===== config.mk =====
export PLATFORM = asap7
export DESIGN_NAME = shift_arbiter_ctrl_flat
export DESIGN_NICKNAME = d
export VERILOG_FILES = /design/src/rtl/shift_arbiter_ctrl_pkg.sv /design/src/rtl/shift_arbiter_ctrl_if.sv /design/src/rtl/shift_arbiter_ctrl_barrel_shifter.sv /design/src/rtl/shift_arbiter_ctrl.sv /design/src/flat_wrapper.sv
export SDC_FILE = /design/constraint.sdc
export NUM_CORES = 1
export LEC_CHECK = 0
export ABC_AREA = 1
export BUFFER_PORTS_ARGS = -buffer_cell BUFx2_ASAP7_75t_R
export CAP_MARGIN = 15
export CORE_UTILIZATION = 50
export CORNER = WC
export DETAILED_ROUTE_END_ITERATION = 16
export HOLD_SLACK_MARGIN = 10.0
export PLACE_DENSITY = 0.86
export SLEW_MARGIN = 10
export SYNTH_ARGS = -nofsm -noshare
export SYNTH_HDL_FRONTEND = slang
export SYNTH_SLANG_ARGS = --single-unit

===== constraint.sdc =====
# times in ps, capacitances in fF
create_clock -name clk -period 430 [get_ports clk]
set_input_delay 43 -clock clk [delete_from_list [all_inputs] [get_ports clk]]
set_output_delay 43 -clock clk [all_outputs]
set_load 1 [all_outputs]

===== src/rtl/shift_arbiter_ctrl_pkg.sv =====
// Shared encodings for the shift arbiter: op codes, sequencer states and op-support helper.
// Build option: SHIFT_ROTATE_EN enables op 11 as rotate-left.
package shift_pkg;

    localparam int unsigned DEF_WIDTH = 8;
    localparam int unsigned OP_W      = 2;
    localparam int unsigned REQ_N     = 2;

`ifdef SHIFT_ROTATE_EN
    localparam bit ROTATE_EN = 1'b1;
`else
    localparam bit ROTATE_EN = 1'b0;
`endif

    typedef enum logic [OP_W-1:0] {
        OP_SLL = 2'b00,
        OP_SRL = 2'b01,
        OP_SRA = 2'b10,
        OP_ROL = 2'b11
    } op_e;

    typedef enum logic [1:0] {
        ST_IDLE = 2'b00,
        ST_EXEC = 2'b01,
        ST_RESP = 2'b10
    } state_e;

    // Rotate is the only op whose support depends on the build.
    function automatic logic op_supported(input op_e op);
        return (op != OP_ROL) || ROTATE_EN;
    endfunction

endpackage


===== src/rtl/shift_arbiter_ctrl_if.sv =====
// Request/response bundle between the two requesters, the arbiter and the result consumer.
interface shift_arbiter_ctrl_if
    import shift_pkg::*;
#(
    parameter int unsigned WIDTH = DEF_WIDTH
);

    logic [REQ_N-1:0] req_valid;
    logic [REQ_N-1:0] req_ready;
    logic [OP_W-1:0]  req_op0;
    logic [WIDTH-1:0] req_a0;
    logic [WIDTH-1:0] req_b0;
    logic [OP_W-1:0]  req_op1;
    logic [WIDTH-1:0] req_a1;
    logic [WIDTH-1:0] req_b1;

    logic             res_valid;
    logic             res_ready;
    logic [WIDTH-1:0] res_data;
    logic             res_id;
    logic             res_err;

    // Requesters plus downstream consumer.
    modport master (
        output req_valid, req_op0, req_a0, req_b0, req_op1, req_a1, req_b1, res_ready,
        input  req_ready, res_valid, res_data, res_id, res_err
    );

    // The arbiter / shifter controller.
    modport slave (
        input  req_valid, req_op0, req_a0, req_b0, req_op1, req_a1, req_b1, res_ready,
        output req_ready, res_valid, res_data, res_id, res_err
    );

endinterface


===== src/rtl/shift_arbiter_ctrl_barrel_shifter.sv =====
// Combinational log2 barrel shifter with out-of-range override.
// Build option: SHIFT_ROTATE_EN makes op 11 a rotate; otherwise op 11 yields zero with err.
module barrel_shifter
    import shift_pkg::*;
#(
    parameter int unsigned WIDTH   = DEF_WIDTH,
    parameter int unsigned SHAMT_W = $clog2(WIDTH)
) (
    input  op_e              op_i,
    input  logic [WIDTH-1:0] a_i,
    input  logic [WIDTH-1:0] b_i,
    output logic [WIDTH-1:0] data_c_o,
    output logic             err_c_o
);

    logic [SHAMT_W-1:0] amt;
    logic               oor;
    logic [WIDTH-1:0]   sh;
    int unsigned        step;

    assign amt = b_i[SHAMT_W-1:0];
    assign oor = |b_i[WIDTH-1:SHAMT_W];

    // One mux stage per amount bit; stage k moves the word by 2**k.
    always_comb begin
        sh   = a_i;
        step = 0;
        for (int k = 0; k < int'(SHAMT_W); k++) begin
            step = 32'(1) << k;
            if (amt[k]) begin
                case (op_i)
                    OP_SLL:  sh = sh << step;
                    OP_SRL:  sh = sh >> step;
                    OP_SRA:  sh = WIDTH'($signed(sh) >>> step);
                    default: sh = (sh << step) | (sh >> (WIDTH - step));
                endcase
            end
        end
    end

    // Rotate ignores the upper amount bits (b mod WIDTH); shifts saturate.
    always_comb begin
        data_c_o = sh;
        err_c_o  = 1'b0;
        if (!op_supported(op_i)) begin
            data_c_o = '0;
            err_c_o  = 1'b1;
        end else if (oor && (op_i != OP_ROL)) begin
            data_c_o = (op_i == OP_SRA) ? {WIDTH{a_i[WIDTH-1]}} : '0;
        end
    end

endmodule


===== src/rtl/shift_arbiter_ctrl.sv =====
// Round-robin arbiter and IDLE/EXEC/RESP sequencer sharing one barrel shifter between two requesters.
// Build option: SHIFT_ROTATE_EN (consumed by the shifter) enables rotate-left on op 11.
module shift_arbiter_ctrl
    import shift_pkg::*;
#(
    parameter int unsigned WIDTH   = DEF_WIDTH,
    parameter int unsigned SHAMT_W = $clog2(WIDTH)
) (
    input logic                 clk,
    input logic                 rst,
    shift_arbiter_ctrl_if.slave bus
);

    state_e           state_q;
    logic             rr_last_q;
    logic             id_q;
    op_e              op_q;
    logic [WIDTH-1:0] a_q;
    logic [WIDTH-1:0] b_q;

    logic             res_valid_q;
    logic [WIDTH-1:0] res_data_q;
    logic             res_id_q;
    logic             res_err_q;

    logic             grant_c;
    logic [REQ_N-1:0] req_ready_c;
    logic             accept_c;
    logic [WIDTH-1:0] sh_data_c;
    logic             sh_err_c;

    // Contended cycles go to the requester that did not win last; otherwise the lone valid one wins.
    always_comb begin
        grant_c     = (&bus.req_valid) ? ~rr_last_q : bus.req_valid[1];
        req_ready_c = '0;
        if ((state_q == ST_IDLE) && (|bus.req_valid)) begin
            req_ready_c[grant_c] = 1'b1;
        end
        accept_c = |(bus.req_valid & req_ready_c);
    end

    barrel_shifter #(
        .WIDTH   (WIDTH),
        .SHAMT_W (SHAMT_W)
    ) u_shifter (
        .op_i     (op_q),
        .a_i      (a_q),
        .b_i      (b_q),
        .data_c_o (sh_data_c),
        .err_c_o  (sh_err_c)
    );

    // Sequencer, round-robin pointer, operand latches and result registers.
    always_ff @(posedge clk or posedge rst) begin
        if (rst) begin
            state_q     <= ST_IDLE;
            rr_last_q   <= 1'b1;
            id_q        <= 1'b0;
            op_q        <= OP_SLL;
            a_q         <= '0;
            b_q         <= '0;
            res_valid_q <= 1'b0;
            res_data_q  <= '0;
            res_id_q    <= 1'b0;
            res_err_q   <= 1'b0;
        end else begin
            case (state_q)
                ST_IDLE: begin
                    if (accept_c) begin
                        op_q      <= op_e'(grant_c ? bus.req_op1 : bus.req_op0);
                        a_q       <= grant_c ? bus.req_a1 : bus.req_a0;
                        b_q       <= grant_c ? bus.req_b1 : bus.req_b0;
                        id_q      <= grant_c;
                        rr_last_q <= grant_c;
                        state_q   <= ST_EXEC;
                    end
                end
                ST_EXEC: begin
                    res_data_q  <= sh_data_c;
                    res_err_q   <= sh_err_c;
                    res_id_q    <= id_q;
                    res_valid_q <= 1'b1;
                    state_q     <= ST_RESP;
                end
                ST_RESP: begin
                    if (bus.res_ready) begin
                        res_valid_q <= 1'b0;
                        state_q     <= ST_IDLE;
                    end
                end
                default: state_q <= ST_IDLE;
            endcase
        end
    end

    assign bus.req_ready = req_ready_c;
    assign bus.res_valid = res_valid_q;
    assign bus.res_data  = res_data_q;
    assign bus.res_id    = res_id_q;
    assign bus.res_err   = res_err_q;

endmodule


===== src/flat_wrapper.sv =====
// flat-port wrapper written by rule: the top's interface ports become plain ports
module shift_arbiter_ctrl_flat import shift_pkg::*;
#(
    parameter int unsigned WIDTH   = DEF_WIDTH,
    parameter int unsigned SHAMT_W = $clog2(WIDTH)
)
  (clk, rst, bus_req_valid, bus_req_op0, bus_req_a0, bus_req_b0, bus_req_op1, bus_req_a1, bus_req_b1, bus_res_ready, bus_req_ready, bus_res_valid, bus_res_data, bus_res_id, bus_res_err);
  shift_arbiter_ctrl_if #(.WIDTH(WIDTH)) bus_i ();
  input logic clk;
  input logic rst;
  input wire logic [$bits(bus_i.req_valid)-1:0] bus_req_valid;
  input wire logic [$bits(bus_i.req_op0)-1:0] bus_req_op0;
  input wire logic [$bits(bus_i.req_a0)-1:0] bus_req_a0;
  input wire logic [$bits(bus_i.req_b0)-1:0] bus_req_b0;
  input wire logic [$bits(bus_i.req_op1)-1:0] bus_req_op1;
  input wire logic [$bits(bus_i.req_a1)-1:0] bus_req_a1;
  input wire logic [$bits(bus_i.req_b1)-1:0] bus_req_b1;
  input wire logic [$bits(bus_i.res_ready)-1:0] bus_res_ready;
  output wire logic [$bits(bus_i.req_ready)-1:0] bus_req_ready;
  output wire logic [$bits(bus_i.res_valid)-1:0] bus_res_valid;
  output wire logic [$bits(bus_i.res_data)-1:0] bus_res_data;
  output wire logic [$bits(bus_i.res_id)-1:0] bus_res_id;
  output wire logic [$bits(bus_i.res_err)-1:0] bus_res_err;
  assign bus_i.req_valid = bus_req_valid;
  assign bus_i.req_op0 = bus_req_op0;
  assign bus_i.req_a0 = bus_req_a0;
  assign bus_i.req_b0 = bus_req_b0;
  assign bus_i.req_op1 = bus_req_op1;
  assign bus_i.req_a1 = bus_req_a1;
  assign bus_i.req_b1 = bus_req_b1;
  assign bus_i.res_ready = bus_res_ready;
  assign bus_req_ready = bus_i.req_ready;
  assign bus_res_valid = bus_i.res_valid;
  assign bus_res_data = bus_i.res_data;
  assign bus_res_id = bus_i.res_id;
  assign bus_res_err = bus_i.res_err;
  shift_arbiter_ctrl #(.WIDTH(WIDTH), .SHAMT_W(SHAMT_W)) u_core (.clk(clk), .rst(rst), .bus(bus_i));
endmodule

==> results_dict.tcl, run 1 <==
set metrics [dict create \
    violations "setup timing" \
    start_kind "flip-flop" \
    arrival_ps 482 \
    crit_slowest_cell "DFFASRHQNx1" \
    cts_made_buffers 5 \
    clockBufferDepth 2 \
    maxCapViolCount 0 \
    utilization_pct 70.9 \
    critPathRequiredTime_ps 476 \
    fin_nets 436 \
    synth-seq-area-share_pct 37.5 \
    final_common_cell "BUFx2" \
    yosysWarnings 1 \
    portBuffers 53 \
    worst_slew_pin_slew_ps 141 \
    drive_gt1_share_pct 40.2 \
    overflow 0 \
    period_share_pct 102 \
    power_leakage_nw 426 \
    clk_latency_ps 77 \
    synth_comb_area_leader "compound AO/OA/AOI/OAI gates" \
    grt_max_degree 22 \
    crit_fanout 7 \
    status "finished with violations" \
    finalCriticalPeriod_ps 437 \
    routed_wl_um 773 \
    routedWlPerCell_um 1.70 \
    ir_worst_vdd_uv 3810 \
    p_per_area_nw_per_um2 14000 \
    path_cells "XNOR2x1, BUFx3, OAI21x1, OAI21x1, AOI21x1, NOR2x1, AOI21x1, AOI21x1, OAI21x1" \
    fin_skew_ps 8.52 \
    fp-row-count 29 \
    fin_area_um2 45.0 \
    fp.dieW_um 10.2 \
    layout_common_cells "BUFx2, DFFASRHQNx1, TIEHIx1, INVx1, AOI21x1" \
    r2r-start "u_core.op_q[0]" \
    dp.cells 399 \
    fmax_ghz 2.29 \
    dr.pass1.iters 6 \
    relSlewSlack_pct 55.9 \
    first_global_vias 2841 \
    num_antenna_cells 0 \
    dp_hpwl_um 543 \
    via_per_inst 6.31 \
    via_count 2863 \
    hold_viol 0 \
    areaGrowthSynthToFinish_pct 34.9 \
    setup_viol 6 \
    dr_wl_m3_um 431 \
    worst-r2r-cell-count 9 \
    synth.distinct_cells 28 \
    reg2reg_slack_ps -7 \
    cp-end-kind "flip-flop" \
    synthXorXnorAreaFrac_pct 1.01 \
    synth_compound_area_share_pct 32.4 \
    wl_m4_um 85 \
    cts_tree "built" \
    clockRootBuffer "BUFx2" \
    worstSetupPathType "flip-flop to flip-flop" \
    syn_avg_cell_area_um2 0.134 \
    start_util_pct 52.6 \
    drv_slew 0 \
    grt_first_pass_wirelength_mm 1.28 \
    ys_seq_elements 33 \
    hp-class "input port to async pin" \
    postRouteAntennaNets 0 \
    fill_cells 281 \
    fin_ws_ps -6.57 \
    drt_iter0_drc 77 \
    dieArea_um2 103 \
    place_congestion 0.530 \
    wl_m2_um 227 \
    cts.sink_count 33 \
    cts-htree-levels 2 \
    clk_pin_slew_ps 51 \
    place_area_um2 40.7 \
    core-area_um2 63.4 \
    grt_use_total_pct 9.75 \
    io_pins 54 \
    synth_fa_ha_area_share_pct 0 \
    synth_area_um2 33.3 \
    synthSimpleGateAreaFrac_pct 20.1 \
    fin_cells 454 \
    max_stage_delay_ps 121 \
    syn_inst 248 \
    worstReg2RegEnd "u_core.bus.res_data[5]" \
    drcViolationCount 0 \
    rsz0062_at_grt "true" \
    startpoint "u_core.op_q[0]" \
    die_h_um 10.2 \
]
sequential cells by signal (all words and copies together) (netlist names):
register              count
u_core.bus.res_valid      1
u_core.op_q               2
u_core.b_q                8
u_core.a_q                8
u_core.bus.res_id         1
u_core.bus.res_data       8
u_core.id_q               1
u_core.bus.res_err        1
u_core.rr_last_q          1
u_core.state_q            2
critical path, delay by kind of cell, from the launching register on:
family                 cells  cell delay (ps)
flip-flops                 1              121
buffers and inverters      1               45
AND/OR/NAND/NOR            1               23
AO/OA/AOI/OAI              6              149
XOR/XNOR                   1               67
per-layer routing:
| layer | vias up | share of wire, % | GRT usage [%] |
|---|---|---|---|
| M1 | 1092 | - | - |
| M2 | 1527 | 29 | 19.3 |
| M3 | 209 | 56 | 22.1 |
| M4 | 35 | 11 | 3.14 |
| M5 | 0 | 3.8 | 2.56 |
| M6 | 0 | 0 | 0 |
| M7 | - | 0 | 0 |
how the worst max path moves through the flow:
stage	to	slack, ps	cells past startpoint
after floorplan	u_core.bus.res_data[5]	2	9
after global placement	u_core.bus.res_data[5]	9	9
after detailed placement	u_core.bus.res_data[5]	-3	9
after CTS	u_core.bus.res_data[5]	-3	9
after global routing	u_core.bus.res_data[5]	-17	9
final	u_core.bus.res_data[5]	-7	9
cells in the mapped netlist:
cell	count	area, µm²
AO21x1	16	1.40
OA21x2	2	0.204
NAND2x2	2	0.292
AND5x1	1	0.117
DFFASRHQNx1	33	12.5
INVx2	4	0.233
BUFx3	2	0.175
OR3x1	3	0.262
XNOR2x1	1	0.175
OAI21x1	25	2.92
XOR2x2	1	0.160
AOI22x1	1	0.146
NAND2x1	20	1.75
OR3x2	1	0.102
NOR2x1	23	2.01
BUFx6f	3	0.437
INVx4	1	0.0875
NOR2x2	2	0.292
BUFx2	5	0.365
BUFx12f	1	0.262
AND2x4	1	0.146
AO221x1	18	2.62
AOI21x1	30	3.50
AND3x1	1	0.0875
TIEHIx1	1	0.0437
AND2x2	17	1.49
NAND3x1	1	0.160
INVx1	32	1.40
cells by family (layout without fill, tap and decap cells):
logic type / after synthesis / count (layout)
xor gates and xnor gates: 2 / 2
DFF: 33 / 33
other: 1 / 33
and+or+nand+nor: 72 / 72
AOI/OAI and AO/OA: 92 / 92
buffers and inverters: 48 / 164
cell type report:
type | instances | area (µm²) | share of cell area (%)
Clock buffer | 7 | 0.612 | 1.36
Clock inverter | 1 | 0.0729 | 0.162
Inverter | 37 | 1.74 | 3.86
Multi-Input combinational cell | 166 | 17.8 | 39.6
Sequential cell | 33 | 12.5 | 27.8
Tap cell | 58 | 1.69 | 3.76
Tie cell | 33 | 1.44 | 3.21
Timing Repair Buffer | 119 | 9.10 | 20.2
timing repair:
action	in CTS	in global routing
pin swaps	7	9
hold endpoints to repair	39	0
setup buffers	6	2
hold buffers	39	0
resized for setup	1	5
endpoints found under the setup margin	8	10
per-stage QoR:
stage          worst slack (ps)  total power, mW  hold WS (ps)  TNS, ps
4_1_cts                   -2.54            0.618          16.0    -2.54
3_5_place_dp              -2.81            0.537          63.9    -2.81
6_report                  -6.57            0.630          14.8    -18.0
3_3_place_gp               8.79            0.531          63.0        0
2_1_floorplan              2.23            0.481          35.6        0
5_1_grt                   -17.3            0.655          14.9     -108
report_power, final:
group	total (mW)	switching (mW)	internal [mW]
clock network	0.0421	0.0241	0.0179
registers	0.138	0.0237	0.114
logic	0.450	0.250	0.200
total	0.630	0.298	0.332
No activity file was read; power rests on OpenSTA's default activity.
==> inputs of run 2 (changes only) <==
--- a/config.mk
+++ b/config.mk
@@ -8,12 +8,14 @@
 export ABC_AREA = 1
 export BUFFER_PORTS_ARGS = -buffer_cell BUFx2_ASAP7_75t_R
 export CAP_MARGIN = 15
-export CORE_UTILIZATION = 50
+export CORE_UTILIZATION = 52
 export CORNER = WC
 export DETAILED_ROUTE_END_ITERATION = 16
 export HOLD_SLACK_MARGIN = 10.0
-export PLACE_DENSITY = 0.86
+export PLACE_DENSITY = 0.87
 export SLEW_MARGIN = 10
 export SYNTH_ARGS = -nofsm -noshare
 export SYNTH_HDL_FRONTEND = slang
+export SYNTH_HIERARCHICAL = 1
+export SYNTH_MINIMUM_KEEP_SIZE = 0
 export SYNTH_SLANG_ARGS = --single-unit
==> run 2 against run 1 <==
Compared with the run above:
- the run still ends with setup timing unresolved
- sequential share of layout area fell by 2.9 points
- synthesized area rose by 17%
- critical path depth did not move
- count of clock-buffer cells in the layout rose by 1
- first-iteration DRC count fell by 23%
- via count rose by 6.0%
- largest power group unchanged
==> results_dict.tcl, run 2 <==
set metrics [dict create \
    drcViolationCount 0 \
    status "finished with violations" \
    cp-end-kind "flip-flop" \
    dieArea_um2 114 \
    io_pins 54 \
    violations "setup timing" \
    yosysWarnings 34 \
    grt_max_degree 29 \
    worst_slew_pin_slew_ps 159 \
    dr.pass1.iters 4 \
    clockRootBuffer "BUFx2" \
    hold_viol 0 \
    synth-async-reset-ratio_pct 100 \
    finalCriticalPeriod_ps 440 \
    grt_first_pass_wirelength_mm 1.27 \
    yosys-top-cells-count "INVx1, OAI21x1, NOR2x1" \
    clockBufferDepth 2 \
    clk_pin_slew_ps 52 \
    drv_slew 0 \
    overflow 0 \
    final_common_cell "BUFx2" \
    synth.most_common_cell "INVx1" \
    routedWlPerCell_um 1.40 \
    fin_nets 510 \
    synth-main-ff-cell "DFFASRHQNx1" \
    ir_worst_vdd_uv 4080 \
    p_per_area_nw_per_um2 12500 \
    layout_common_cells "BUFx2, INVx1, OAI21x1, NOR2x1, NAND2x1" \
    portBuffers 53 \
    fmax_ghz 2.27 \
    arrival_ps 489 \
    die_h_um 10.7 \
    cts_tree "built" \
    ys_seq_elements 33 \
    fp-row-count 31 \
    syn_inst 339 \
    critPathRequiredTime_ps 479 \
    fin_total_pwr_uw 629 \
    start_util_pct 54.1 \
    relSlewSlack_pct 50.2 \
    routed_wl_um 745 \
    clk_latency_ps 79 \
    core-area_um2 72.3 \
    synth-seq-area-share_pct 32.0 \
    synth.distinct_cells 26 \
    setup_viol 5 \
    cts-htree-levels 2 \
    via_count 3035 \
    synth_area_um2 39.1 \
    crit_fanout 8 \
    period_share_pct 102 \
    cts_made_buffers 5 \
    synth_top_area_share_pct 32.0 \
    worstSetupPathType "flip-flop to flip-flop" \
    fill_cells 357 \
    start_kind "flip-flop" \
    dp_hpwl_um 565 \
    grt_use_total_pct 8.54 \
    syn_avg_cell_area_um2 0.115 \
    via_per_inst 5.70 \
    cts.sink_count 33 \
    power_leakage_nw 483 \
    fp.dieW_um 10.7 \
    setup_tns_ps -32.7 \
    first_global_vias 3053 \
    drive_gt1_share_pct 28.7 \
    hp-class "input port to flip-flop" \
    fin_skew_ps 9.63 \
    num_antenna_cells 0 \
    drt_iter0_drc 59 \
    areaGrowthSynthToFinish_pct 28.2 \
    rsz0062_at_grt "true" \
    place_congestion 0.554 \
    postRouteAntennaNets 0 \
    synth.largest_area_cell "DFFASRHQNx1" \
    maxCapViolCount 0 \
    fin_ws_ps -10.1 \
    synthTopCellsByArea "DFFASRHQNx1, OAI21x1, NOR2x1" \
]
## run 2: metal layers
| layer | global-route usage (%) | wire, µm |
|---|---|---|
| M5 | 2.06 | 27 |
| M3 | 19.1 | 397 |
| M7 | 0 | 0 |
| M2 | 16.7 | 235 |
| M6 | 0 | 0 |
| M4 | 3.39 | 85 |
## run 2: final timing paths
| path | to | startpoint | depth (start not counted) | slack [ps] |
|---|---|---|---|---|
| max | u_core/bus.res_data[5] | u_core/op_q[0] | 9 | -10 |
| min | u_core/b_q[7] | bus_req_b1[7] | 5 | 12 |
| max reg2reg | u_core/bus.res_data[5] | u_core/op_q[0] | 9 | -10 |
| min reg2reg | u_core/id_q | u_core/id_q | 1 | 85 |
| max in group asynchronous | u_core/a_q[2] | rst | 5 | 257 |
| min in group asynchronous | u_core/b_q[6] | rst | 4 | 37 |
## run 2: power by group
group | switching, mW | internal (mW)
Combinational | 0.275 | 0.176
Clock | 0.0237 | 0.0262
Sequential | 0.0149 | 0.112
## run 2: cell families after synthesis
| logic type | Yosys count | synth area share [%] |
|---|---|---|
| xor gates and xnor gates | 2 | 0.820 |
| and+or+nand+nor | 111 | 25.4 |
| other | 1 | 0.112 |
| buffers and inverters | 90 | 12.2 |
| DFF | 33 | 32.0 |
| AOI/OAI and AO/OA | 102 | 29.5 |
## run 2: cell type report
type	count	area, µm²	share of cell area (%)
sequential	33	12.5	24.9
clock buffer	8	0.846	1.69
inverter	75	3.46	6.89
tap	62	1.81	3.60
timing repair buffer	105	8.08	16.1
tie	33	1.44	2.88
multi-input combinational	216	22.0	43.9
## run 2: stage by stage
stage | std cells | utilization, % | cell area, µm² | hold WS [ps] | setup WS (ps)
6_report | 532 | 69.4 | 50.2 | 11.7 | -10.1
5_1_grt | 532 | 69.4 | 50.2 | 10.4 | -23.6
4_1_cts | 525 | 68.3 | 49.4 | 11.9 | 0.248
3_5_place_dp | 493 | 64.4 | 46.6 | 62.9 | -19.2
3_3_place_gp | 493 | 64.4 | 46.6 | 62.5 | -9.49
2_1_floorplan | 371 | - | 40.6 | 35.6 | -8.74
## run 2: repair_timing
| item | CTS | global route |
|---|---|---|
| setup buffers | 4 | 1 |
| hold endpoints to repair | 28 | 6 |
| pin swaps | 12 | 6 |
| setup endpoints to repair | 8 | 10 |
| cloned | 1 | 0 |
| gates resized for setup | 7 | 7 |
| hold buffers | 19 | 6 |
## run 2: worst max-delay path, stage by stage, from the launching register on
cell and delay [ps]:
DFFASRHQNx1 97, INVx2 27, XOR2x2 76, OAI21x1 24, OAI21x1 38, NAND2x1 28
AND2x2 37, AO21x1 33, OAI21x1 18, AO21x1 33
==> inputs of run 3 (changes only) <==
--- a/config.mk
+++ b/config.mk
@@ -10,6 +10,7 @@
 export CAP_MARGIN = 15
 export CORE_UTILIZATION = 52
 export CORNER = WC
+export CTS_BUF_LIST = BUFx8_ASAP7_75t_R BUFx16f_ASAP7_75t_R
 export DETAILED_ROUTE_END_ITERATION = 16
 export HOLD_SLACK_MARGIN = 10.0
 export PLACE_DENSITY = 0.87
==> run 3 against run 2 <==
Compared with the run above:
- the flow still finishes with violations (setup timing)
- clock power is 13% higher
- hold slack worse by 1.2 ps
- worst setup slack better by 8.3 ps
- clock skew is 6.6 ps lower
- count of clock-buffer cells in the layout is 3 lower
- first-iteration DRC count is 34% lower
- combinational power is 0.9% lower
- sequential share of layout area is 0.43 points higher
- final area is 1.7% lower
- non-clock buffer count is 11 lower
- total power is 0.33% higher
- highest routed layer unchanged
==> results_dict.tcl, run 3 (synthesis gave the netlist of run 2 again) <==
set metrics [dict create \
    postRouteAntennaNets 0 \
    num_antenna_cells 0 \
    fp-row-count 31 \
    place_congestion 0.554 \
    core-area_um2 72.3 \
    finalCriticalPeriod_ps 432 \
    fin_cells 521 \
    worst_slew_pin_slew_ps 161 \
    start_util_pct 54.1 \
    ir_worst_vdd_uv 3860 \
    first_global_vias 2969 \
    cts_made_buffers 5 \
    io_pins 54 \
    reg2reg_slack_ps -2 \
    final_common_cell "BUFx2" \
    hold_viol 0 \
    worstReg2RegEnd "u_core/bus.res_data[0]" \
    die_h_um 10.7 \
    grt_max_degree 29 \
    min_from "bus_req_b1[1]" \
    fin_ws_ps -1.88 \
    status "finished with violations" \
    portBuffers 53 \
    overflow 0 \
    routedWlPerCell_um 1.33 \
    fp.dieW_um 10.7 \
    relSlewSlack_pct 49.8 \
    start_kind "flip-flop" \
    clockBufferDepth 2 \
    clk_pin_slew_ps 21 \
    via_count 2956 \
    worstHoldPathCells 3 \
    hp-class "input port to flip-flop" \
    drcViolationCount 0 \
    worst-r2r-cell-count 10 \
    power_leakage_nw 472 \
    period_share_pct 100 \
    p_per_area_nw_per_um2 12800 \
    fin_area_um2 49.3 \
    layout_common_cells "BUFx2, INVx1, OAI21x1, NOR2x1, NAND2x1" \
    grt_first_pass_wirelength_mm 1.19 \
    fin_skew_ps 3.04 \
    drv_slew 0 \
    cts_tree "built" \
    cts.sink_count 33 \
    setup_viol 2 \
    worstSetupPathType "flip-flop to flip-flop" \
    dieArea_um2 114 \
    violations "setup timing" \
    clk_latency_ps 66 \
    critPathRequiredTime_ps 467 \
    routed_wl_um 692 \
    clockRootBuffer "BUFx8" \
    cts-htree-levels 2 \
    drt_iter0_drc 39 \
    drive_gt1_share_pct 26.1 \
    dr.pass1.iters 4 \
    place_area_um2 46.6 \
    arrival_ps 469 \
    fin_nets 499 \
    dp_hpwl_um 565 \
    utilization_pct 68.2 \
    areaGrowthSynthToFinish_pct 26.0 \
    cp-end-kind "flip-flop" \
    crit_fanout 8 \
    via_per_inst 5.67 \
    r2r-start "u_core/op_q[0]" \
    maxCapViolCount 0 \
    dp_worst_setup_slack_ps -19.2 \
    rsz0062_at_grt "true" \
    hold_end "u_core/b_q[1]" \
    grt_use_total_pct 7.93 \
    dp.cells 493 \
    fmax_ghz 2.32 \
]
## run 3: cell types whose count changed in the layout (fill, tap and decap cells not counted), sizes merged
cell  change
INV       +3
BUF      -14
## run 3: area by class of cell
class,instances,area (µm²)
tie cells,33,1.44
clock buffers,5,0.875
repair buffers,94,7.14
flip-flops and latches,33,12.5
inverters,75,3.41
clock inverters,3,0.160
well taps,62,1.81
fillers,356,23.0
multi-input cells,216,22.0
## run 3: power breakdown
| part | internal, mW | switching, mW |
|---|---|---|
| registers | 0.113 | 0.0145 |
| clock network | 0.0321 | 0.0243 |
| logic | 0.176 | 0.270 |
## run 3: through the flow
stage	TNS, ps	power (mW)	hold WS [ps]
6_report	-2.24	0.631	10.5
3_5_place_dp	-53.2	0.541	62.9
5_1_grt	-91.4	0.658	10.5
4_1_cts	0	0.607	10.2
3_3_place_gp	-9.49	0.533	62.5
2_1_floorplan	-33.7	0.486	35.6
## run 3: metal layers
metal	global-route usage, %	wire length, µm	vias to the layer above
M7	0	0	-
M6	0	0	0
M5	2.51	31	0
M4	3.39	69	26
M3	17.2	363	135
M2	15.4	228	1554
M1	-	-	1241
## run 3: worst max path at each step
stage | start | to | slack, ps | cells after the start
floorplan | u_core/op_q[1] | u_core/bus.res_data[2] | -9 | 13
global placement | u_core/op_q[0] | u_core/bus.res_data[5] | -9 | 9
detailed placement | u_core/op_q[0] | u_core/bus.res_data[5] | -19 | 9
CTS | u_core/op_q[0] | u_core/bus.res_data[5] | 2 | 9
global route | u_core/op_q[0] | u_core/bus.res_data[4] | -17 | 11
finish | u_core/op_q[0] | u_core/bus.res_data[0] | -2 | 10
## run 3: repair_timing
| action | CTS | global route |
|---|---|---|
| gates cloned | 1 | 0 |
| setup buffers | 3 | 9 |
| resized for setup | 2 | 3 |
| setup endpoints to repair | 8 | 8 |
| hold buffers | 7 | 0 |
| pin swaps | 3 | 18 |
| hold endpoints to repair | 22 | 0 |
## run 3: critical path, cell delays in order (launching register included)
cell	delay, ps
DFFASRHQNx1	88
INVx2	26
XOR2x2	76
AND2x2	43
OAI21x1	23
AOI21x1	24
NAND2x1	26
AOI21x1	23
NOR2x1	24
OAI21x1	19
AO21x1	31
